--- config.mk ---
export PLATFORM = asap7
export DESIGN_NAME = fifo_wr_arbiter
export DESIGN_NICKNAME = d
export VERILOG_FILES = /design/src/rtl/fifo_wr_arbiter.sv
export SDC_FILE = /design/constraint.sdc
export NUM_CORES = 1
export LEC_CHECK = 0
export ABC_AREA = 1
export BUFFER_PORTS_ARGS = -buffer_cell BUFx2_ASAP7_75t_R
export CAP_MARGIN = 30
export CORE_ASPECT_RATIO = 0.8
export CORE_MARGIN = 1
export CORE_UTILIZATION = 50
export CORNER = BC
export CTS_BUF_LIST = BUFx2_ASAP7_75t_R
export DETAILED_ROUTE_END_ITERATION = 8
export PLACE_DENSITY = 0.89
export SLEW_MARGIN = 20
export SYNTH_ARGS = -nofsm -noshare
export SYNTH_HDL_FRONTEND = slang
export SYNTH_SLANG_ARGS = --single-unit
--- constraint.sdc ---
# times in ps, capacitances in fF
create_clock -name clk -period 750 [get_ports clk]
set_input_delay 75 -clock clk [delete_from_list [all_inputs] [get_ports clk]]
set_output_delay 75 -clock clk [all_outputs]
set_load 1 [all_outputs]
--- src/rtl/fifo_wr_arbiter.sv ---
// Round-robin arbiter for the write port of a sync FIFO, with watermark pause/resume flow control.
// Optional pause_cnt output (number of pauses) is built when FIFO_ARB_PAUSE_CNT_EN is defined.
module fifo_wr_arbiter #(
   parameter int NREQ    = 4,
   parameter int DATA_W  = 8,
   parameter int CNT_W   = 4,
   parameter int HIGH_WM = 5,
   parameter int LOW_WM  = 2
) (
   input  logic                     clk,
   input  logic                     rst_n,
   input  logic [NREQ-1:0]          req,
   input  logic [NREQ*DATA_W-1:0]   data_in,
   output logic [NREQ-1:0]          grant,
   output logic                     wr_en,
   output logic [DATA_W-1:0]        fifo_data,
   input  logic [CNT_W-1:0]         fifo_words
`ifdef FIFO_ARB_PAUSE_CNT_EN
   ,
   output logic [15:0]              pause_cnt
`endif
);

   localparam int PTR_W = (NREQ > 1) ? $clog2(NREQ) : 1;
   localparam logic [CNT_W-1:0] HIGH_C = CNT_W'(HIGH_WM);
   localparam logic [CNT_W-1:0] LOW_C  = CNT_W'(LOW_WM);
   localparam logic [PTR_W-1:0] LAST_C = PTR_W'(NREQ - 1);

   typedef enum logic [1:0] {ACTIVE, DRAIN_WAIT, PAUSED, RESUME_WAIT} state_e;

   state_e           state_q, state_d;
   logic [PTR_W-1:0] rr_ptr_q, rr_ptr_d;
   logic [PTR_W-1:0] win;
   logic             found;
   logic             grant_ok;

   logic [NREQ-1:0][DATA_W-1:0] lane_data;

   for (genvar g = 0; g < NREQ; g++) begin : g_lane
      assign lane_data[g] = data_in[g*DATA_W +: DATA_W];
   end

   // Grants only in ACTIVE and below the watermark; reset masks everything combinationally.
   assign grant_ok = rst_n && (state_q == ACTIVE) && (fifo_words < HIGH_C);

   always_comb begin
      int idx;
      found = 1'b0;
      win   = '0;
      idx   = 0;
      if (grant_ok) begin
         for (int off = 0; off < NREQ; off++) begin
            idx = (int'(rr_ptr_q) + off) % NREQ;
            if (!found && req[idx[PTR_W-1:0]]) begin
               found = 1'b1;
               win   = idx[PTR_W-1:0];
            end
         end
      end
   end

   always_comb begin
      grant = '0;
      if (found) grant[win] = 1'b1;
   end

   assign wr_en = |grant;

   always_comb begin
      fifo_data = '0;
      for (int i = 0; i < NREQ; i++) begin
         if (grant[i]) fifo_data |= lane_data[i];
      end
   end

   always_comb begin
      rr_ptr_d = rr_ptr_q;
      if (found) rr_ptr_d = (win == LAST_C) ? '0 : win + 1'b1;
   end

   always_comb begin
      state_d = state_q;
      case (state_q)
         ACTIVE:      if (fifo_words >= HIGH_C) state_d = DRAIN_WAIT;
         DRAIN_WAIT:  state_d = PAUSED;
         PAUSED:      if (fifo_words <= LOW_C) state_d = RESUME_WAIT;
         RESUME_WAIT: state_d = ACTIVE;
         default:     state_d = ACTIVE;
      endcase
   end

   always_ff @(posedge clk or negedge rst_n) begin
      if (!rst_n) begin
         state_q  <= ACTIVE;
         rr_ptr_q <= '0;
      end else begin
         state_q  <= state_d;
         rr_ptr_q <= rr_ptr_d;
      end
   end

`ifdef FIFO_ARB_PAUSE_CNT_EN
   logic [15:0] pause_cnt_q, pause_cnt_d;

   always_comb begin
      pause_cnt_d = pause_cnt_q;
      if (state_q == ACTIVE && state_d == DRAIN_WAIT && pause_cnt_q != 16'hFFFF)
         pause_cnt_d = pause_cnt_q + 16'd1;
   end

   always_ff @(posedge clk or negedge rst_n) begin
      if (!rst_n) pause_cnt_q <= '0;
      else        pause_cnt_q <= pause_cnt_d;
   end

   assign pause_cnt = pause_cnt_q;
`endif

endmodule

-- Word level (Yosys, flattened, before mapping)
Cells that the tools add are included.
- memory bits (read-only): 0
- memories kept: 0
- word-level logic and storage cells: 68
- bits in latches: 0
- memory bits (writable): 0
- output and inout bits: 13
- register bits after elaboration: 4
- mux-type cells: 32
- multipliers: 0
- add/sub/neg operators: 4
- $lt $le $gt $ge: 9
- shift-type cells: 0
- bitwise operators: 3
- reductions and logical operators: 12
- divide/modulo/power cells: 0
- equality and inequality tests: 6
- operator list (cell ; count):
    2-to-1 mux 8 bit ; 4
    bitwise OR 8 bit ; 3
    2-to-1 mux 2 bit ; 8
    less-than comparator 2 x 3 -> 1 bit, second input constant ; 5
    2-to-1 mux 1 bit ; 13
    binary-select mux 1 bit (select 2 bit) ; 4
    one-hot mux 2 bit (4 select lines) ; 1
    == test 2 bit, second input constant ; 3
    logical AND 1 bit ; 6
    adder 2 x 1 -> 2 bit, second input constant ; 2
    adder 2 bit, second input constant ; 2
    greater-or-equal comparator 4 x 3 -> 1 bit, second input constant ; 1
    <= comparator 4 x 2 -> 1 bit, second input constant ; 1
    less-than comparator 4 x 3 -> 1 bit, second input constant ; 1
    2-to-1 mux 4 bit ; 1
    OR reduction 4 bit ; 1
    logical NOT 1 bit ; 3
    demux 1 bit (select 2 bit) ; 1
    == test 2 x 1 -> 1 bit, second input constant ; 1
    greater-or-equal comparator 2 x 1 -> 1 bit, second input constant ; 1
    logical NOT 2 bit ; 1
    inequality test 2 x 1 -> 1 bit, second input constant ; 1
    inequality test 2 bit, second input constant ; 1
    AND reduction 2 bit ; 1

-- Logic depth before layout (Yosys ltp)
Gate-level depths: netlist of run 1.
- word-level depth: 28
- depth in mapped cells: 12
- depth with buffers taken out: 11

-- Worst setup path after synthesis of run 1
Ideal clock, no wire load.
- path kind: input to output
- start point: input req[2]
- end point: output fifo_data[1]
- path slack: 441.1 ps
- stages: 10
- data arrival time: 233.9 ps
- path through: NOR2x1 NOR2x1 NOR2x1 NOR2x2 NOR3x1 INVx1 NAND2x2 NOR3x1 NOR2x2 NAND2x2
- cells in the longest elaborated chain, start to end: 28
- ends and longest elaborated chain (what ; line ; source):
    from (decl) ; 12 ; input logic [NREQ-1:0] req,
    binary-select mux 1 bit (select 2 bit) ; 54 ; if (!found && req[idx[PTR_W-1:0]]) begin
    2-to-1 mux 1 bit (implied by the code) ; 54 ;
    2-to-1 mux 1 bit ; 54 ;
    2-to-1 mux 1 bit ; 51 ; if (grant_ok) begin
    logical NOT 1 bit ; 54 ;
    logical AND 1 bit ; 54 ;
    2-to-1 mux 1 bit ; 54 ;
    2-to-1 mux 1 bit ; 51 ;
    (+12 left out) ; n/a ;
    2-to-1 mux 4 bit * ; 64 ; if (found) grant[win] = 1'b1;
    2-to-1 mux 8 bit ; 72 ; if (grant[i]) fifo_data |= lane_data[i];
    bitwise OR 8 bit ; 72 ;
    2-to-1 mux 8 bit ; 72 ;
    bitwise OR 8 bit ; 72 ;
    2-to-1 mux 8 bit ; 72 ;
    bitwise OR 8 bit ; 72 ;
    2-to-1 mux 8 bit * ; 72 ;
    to (decl) ; 16 ; output logic [DATA_W-1:0] fifo_data,
Every way passes the cells marked *; elsewhere a longest branch is shown, timed or not. The select of a mux whose other input is x is not followed.

-- Worst setup path after layout of run 1
- start point: register rr_ptr_q[0]
- end point: output fifo_data[1]
- cells in the longest elaborated chain, start to end: 28
- ends and longest elaborated chain (what ; line ; source):
    from (decl) ; 32 ; logic [PTR_W-1:0] rr_ptr_q, rr_ptr_d;
    from (signal assigned) ; 98 ; rr_ptr_q <= rr_ptr_d;
    binary-select mux 1 bit (select 2 bit) ; 54 ;
    2-to-1 mux 1 bit (implied by the code) ; 54 ;
    2-to-1 mux 1 bit ; 54 ;
    2-to-1 mux 1 bit ; 51 ;
    logical NOT 1 bit ; 54 ;
    logical AND 1 bit ; 54 ;
    2-to-1 mux 1 bit ; 54 ;
    2-to-1 mux 1 bit ; 51 ;
    (+12 left out) ; n/a ;
    2-to-1 mux 4 bit * ; 64 ;
    2-to-1 mux 8 bit ; 72 ;
    bitwise OR 8 bit ; 72 ;
    2-to-1 mux 8 bit ; 72 ;
    bitwise OR 8 bit ; 72 ;
    2-to-1 mux 8 bit ; 72 ;
    bitwise OR 8 bit ; 72 ;
    2-to-1 mux 8 bit * ; 72 ;
Marked as above.

==> impl_metrics.toml, run 1 <==
[yosys]
yosysUniqueCellTypes = 26
yosysTopAreaCellShare = 0.2071
synth_top_area_cell = "NOR3x1"
yosys_warnings = 1
synth_area_leaders = "NOR3x1 21%, NOR2x1 11%, INVx1 9.5%"
syn_avg_cell_area_um2 = 0.1094
synth_area_um2 = 19.36
yosysSeqAreaShare = 0.07831
ys_ff_latch = 4
syn_inst = 177

[clock_tree]
cts_resized = 0
post-cts-setup-buffers = 0
htreeDepth = 1
clk_path_buf_depth = 2
cts-root-buf = "BUFx2"
cts_made_buffers = 3
clock_sinks = 4
postCtsHoldBufs = 0
cts_tree = "done"
clk_pin_slew_ps = 7
clk_latency_ps = 25

[timing]
finalSetupTns_ps = 0
setup_viol = 0
hold_viol = 0
skew_ps = 0.9365
timing_worst_slew_pin_value_ps = 125.9
max-slew-margin-rel = 0.6064
timing.fmax_mhz = 2419
slew_viol_final = 0
rsz0062_at_grt = "no"
holdWs_ps = 45.46
finalCritPeriodShare = 0.5513
fin_crit_ps = 413.5

[power_and_ir_drop]
power_density_nw_per_um2 = 8490
leakage_nw = 12.84
clkPwrFrac = 0.041
combPwrFrac = 0.825
p_int_mw = 0.07544
p_switching_mw = 0.1263
seqPwrFrac = 0.134
total_power_mw = 0.2018
swShare = 0.6261
ir_worst_vdd_v = 0.002482

[routing]
drt_iter0_markers = 1
wirelength_m2_um = 137
firstDrtPassIters = 3
via_count = 1463
viasPerCell = 5.439
drtAntennaViolNets = 0
wl_um = 346
wl_m4_um = 40
drc = 0
wl_per_cell_um = 1.286
m3_wirelength_um = 150

[layout]
layout-drive-gt1-share = 0.3886
diodes = 0
n_fill_cell = 209
final_nets = 273
mostFrequentLayoutCells = "57 x BUFx2, 42 x INVx1, 25 x NOR3x1, 24 x NOR2x1, 14 x OAI21x1"
syn2layout_area_growth_pct = 22.74
mostFrequentLayoutCell = "BUFx2"

[job]
drv_cap = 0

[floorplan]
start_util = 0.5187
io_pins = 55
die-width_um = 8.957
core-area_um2 = 37.32
die_y_um = 7.566
dieArea_um2 = 67.77
rows = 20

[worst_hold_path]
hold_path.class = "in -> async"

[global_routing]
first_global_vias = 1484
grt.overflow.total = 0
grtUsageTotal = 0.06857
grt_max_degree = 19
grt_pass1_wl_um = 615

[setup_path]
critPathMaxFanout = 13
critPathRequiredTime_ps = 675
crit_path_start_kind = "flip-flop"
cp-end-kind = "output pin"
arrival_ps = 338
crit_type = "reg -> out"
ff2ff_setup_slack_ps = 450

[place]
post-dp-hpwl_um = 312.2
gp_congestion = 0.4763
io_buffer_count = 54

[outcome]
status = "complete, no violations"
worst paths after layout:
kind,endpoint,cells past startpoint,start
max in group asynchronous,rr_ptr_q[0]$_DFFE_PN0P_,1,rst_n
min reg2reg,state_q[0]$_DFFE_PN0P_,2,state_q[1]$_DFFE_PN0P_
min in group clk,state_q[0]$_DFFE_PN0P_,2,state_q[1]$_DFFE_PN0P_
max reg2reg,rr_ptr_q[1]$_DFFE_PN0P_,9,rr_ptr_q[0]$_DFFE_PN0P_
max,fifo_data[1],12,rr_ptr_q[0]$_DFFE_PN0P_
min,state_q[1]$_DFFE_PN0P_,1,rst_n
critical path: stages, from the launching register on:
cell	delay (ps)
DFFASRHQNx1	92
INVx3	22
NAND2x1	17
INVx1	9
OAI21x1	20
NAND2x2	11
OAI21x1	18
NOR2x2	15
OAI21x1	47
NOR3x1	26
NOR2x2	12
NAND2x2	6
BUFx2	13
metrics by stage:
step | setup slack (ps) | cells | util | cell area (um^2)
after floorplan | 441.1 | 180 | - | 19.49
after global placement | 367.3 | 266 | 0.6309 | 23.55
after detailed placement | 362.4 | 266 | 0.6309 | 23.55
after CTS | 336.0 | 269 | 0.6367 | 23.77
after global routing | 322.6 | 269 | 0.6367 | 23.77
final | 336.5 | 269 | 0.6367 | 23.77
sequential cells by signal, summed over array words and instances (netlist names):
| register | count |
|---|---|
| rr_ptr_q | 2 |
| state_q | 2 |
power groups by stage:
stage | Combinational [mW] | Clock (mW) | Sequential, mW
after floorplan | 0.169 | 0 | 0.0197
after global placement | 0.166 | 0 | 0.0271
after detailed placement | 0.167 | 0 | 0.0272
after CTS | 0.168 | 0.00843 | 0.0271
after global routing | 0.174 | 0.00884 | 0.0276
final | 0.166 | 0.00834 | 0.0271
routing by layer:
metal,vias up,part of all wire,GRT usage
M5,0,0.052,0.02554
M2,713,0.40,0.1637
M1,638,-,-
M6,0,0,0
M4,29,0.12,0.01915
M3,83,0.43,0.1277
M7,-,0,0
kinds of logic after synthesis:
| kind of cell | after synthesis | share of synthesized area |
|---|---|---|
| buffers and inverters | 53 | 0.1589 |
| and+or+nand+nor | 93 | 0.5971 |
| other | 1 | 0.002259 |
| AOI/OAI and AO/OA | 23 | 0.1378 |
| xor gates and xnor gates | 3 | 0.02560 |
| DFF | 4 | 0.07831 |
final cells by class:
type / count / area [um^2] / share of cell area
Tie cell: 4 / 0.1750 / 0.007362
Timing Repair Buffer: 54 / 3.937 / 0.1656
Inverter: 45 / 2.027 / 0.08528
Multi-Input combinational cell: 119 / 14.73 / 0.6196
Sequential cell: 4 / 1.516 / 0.06380
Tap cell: 40 / 1.166 / 0.04908
Clock buffer: 3 / 0.2187 / 0.009202
synth_stat cells:
cell	n
INVx2	2
OA211x2	1
BUFx6f	3
AO21x1	1
AND2x4	1
XOR2x2	2
INVx1	42
AND3x4	1
OR2x2	1
NAND2x2	12
INVx3	1
DFFASRHQNx1	4
AND3x1	9
BUFx12f	1
BUFx3	4
OAI22x1	1
NAND2x1	8
XNOR2x1	1
OA21x2	1
NOR3x1	25
AOI21x1	5
TIEHIx1	1
NOR2x2	10
NAND3x1	2
NOR2x1	24
OAI21x1	14
(Power assumes the default switching activity.)
==> run 2, diff against run 1 <==
clock period = 420 ps   (was 750 ps; I/O delays follow)
==> run 2 against run 1 <==
Combinational power increased by 83%. Sequential share of layout area about the same. Critical path depth unchanged. Largest power group unchanged. Highest routed layer unchanged.
==> impl_metrics.toml, run 2 (same netlist as run 1, synthesis figures left out) <==
[setup_path]
critPathRequiredTime_ps = 378
r2r_start = "rr_ptr_q[0]$_DFFE_PN0P_"
ff2ff_setup_slack_ps = 127
crit_path_start_kind = "flip-flop"
crit_type = "reg -> out"
reg2reg_depth = 9
r2r_end = "rr_ptr_q[1]$_DFFE_PN0P_"
arrival_ps = 328
cp-end-kind = "output pin"
critPathMaxFanout = 11

[routing]
viasPerCell = 5.426
drt_iter0_markers = 3
drc = 0
firstDrtPassIters = 2
drtAntennaViolNets = 0
wl_um = 362
wl_per_cell_um = 1.341
via_count = 1465

[power_and_ir_drop]
total_power_mw = 0.3639
power_density_nw_per_um2 = 15260
leakage_nw = 12.90
ir_worst_vdd_v = 0.004964

[layout]
layout-drive-gt1-share = 0.3913
syn2layout_area_growth_pct = 23.19
mostFrequentLayoutCell = "BUFx2"
mostFrequentLayoutCells = "57 x BUFx2, 42 x INVx1, 25 x NOR3x1, 24 x NOR2x1, 14 x OAI21x1"
top_regs = "rr_ptr_q x2, state_q x2"
n_fill_cell = 209
diodes = 0
final_nets = 274

[floorplan]
io_pins = 55
dieArea_um2 = 67.77
die_y_um = 7.566
die-width_um = 8.957
core-area_um2 = 37.32
rows = 20
start_util = 0.5187

[clock_tree]
cts-root-buf = "BUFx2"
htreeDepth = 1
clock_sinks = 4
clk_latency_ps = 25
clk_path_buf_depth = 2
post-cts-setup-buffers = 0
cts_made_buffers = 3
cts_resized = 0
cts_tree = "done"
clk_pin_slew_ps = 7
postCtsHoldBufs = 0

[global_routing]
grt_pass1_wl_um = 626
first_global_vias = 1536
grtUsageTotal = 0.06984
grt_max_degree = 19
grt.overflow.total = 0

[timing]
finalSetupTns_ps = 0
rsz0062_at_grt = "no"
max-slew-margin-rel = 0.6660
setup_viol = 0
timing.fmax_mhz = 2700
timing_worst_slew_pin_value_ps = 106.9
fin_crit_ps = 370.3
slew_viol_final = 0
finalCritPeriodShare = 0.8817
layout_setup_ws_ps = 49.68
hold_viol = 0
skew_ps = 0.6340

[outcome]
status = "complete, no violations"

[place]
dpl_worst_slack_ps = 78.37
io_buffer_count = 54
post-dp-hpwl_um = 325.6
gp_congestion = 0.4811

[job]
drv_cap = 0

[worst_hold_path]
hold_path.class = "in -> async"
## run 2: critical path, cell delays in order, from the launching register on
cell and delay [ps]:
DFFASRHQNx1 84, INVx3 21, NAND2x1 17, INVx1 9, OAI21x1 20, NAND2x2 11
OAI21x1 18, NOR2x2 14, OAI21x1 46, NOR3x1 26, NOR2x2 12, NAND2x2 6
BUFx2 13
## run 2: routing by layer
layer	part of all wire	vias to the layer above	wire length, um	GRT usage
M3	0.48	69	175	0.1427
M2	0.36	727	131	0.1530
M6	0	0	0	0
M5	0.052	0	19	0.02618
M1	-	640	-	-
M4	0.099	29	36	0.01791
M7	0	-	0	0
## run 2: power breakdown
| group | internal, mW | switching (mW) | leakage [nW] |
|---|---|---|---|
| Combinational | 0.100 | 0.202 | 12.3 |
| Sequential | 0.0262 | 0.0201 | 0.474 |
| Clock | 0.00939 | 0.00555 | 0.130 |
## run 2: how the worst max path moves through the flow
stage,start,end,slack [ps]
after floorplan,rr_ptr_q[0]$_DFFE_PN0P_,fifo_data[0],145
after global placement,rr_ptr_q[0]$_DFFE_PN0P_,fifo_data[5],83
after detailed placement,rr_ptr_q[0]$_DFFE_PN0P_,fifo_data[1],78
after CTS,rr_ptr_q[0]$_DFFE_PN0P_,fifo_data[5],51
after global routing,rr_ptr_q[0]$_DFFE_PN0P_,fifo_data[1],37
final,rr_ptr_q[0]$_DFFE_PN0P_,fifo_data[1],50
## run 2: through the flow
step           instance area (um^2)  utilization  hold WS [ps]  std cells
2_1_floorplan                 19.49            -         25.10        180
3_3_place_gp                  23.63       0.6332         41.67        267
3_5_place_dp                  23.63       0.6332         42.05        267
4_1_cts                       23.85       0.6391         12.22        270
5_1_grt                       23.85       0.6391         11.91        270
6_report                      23.85       0.6391         12.33        270
## run 2: layout make-up
type                            count  area, um^2  share of cell area
Multi-Input combinational cell    119       14.73              0.6174
Timing Repair Buffer               55       4.024              0.1687
Inverter                           45       2.027             0.08496
Sequential cell                     4       1.516             0.06357
Tap cell                           40       1.166             0.04890
Clock buffer                        3      0.2187            0.009169
Tie cell                            4      0.1750            0.007335
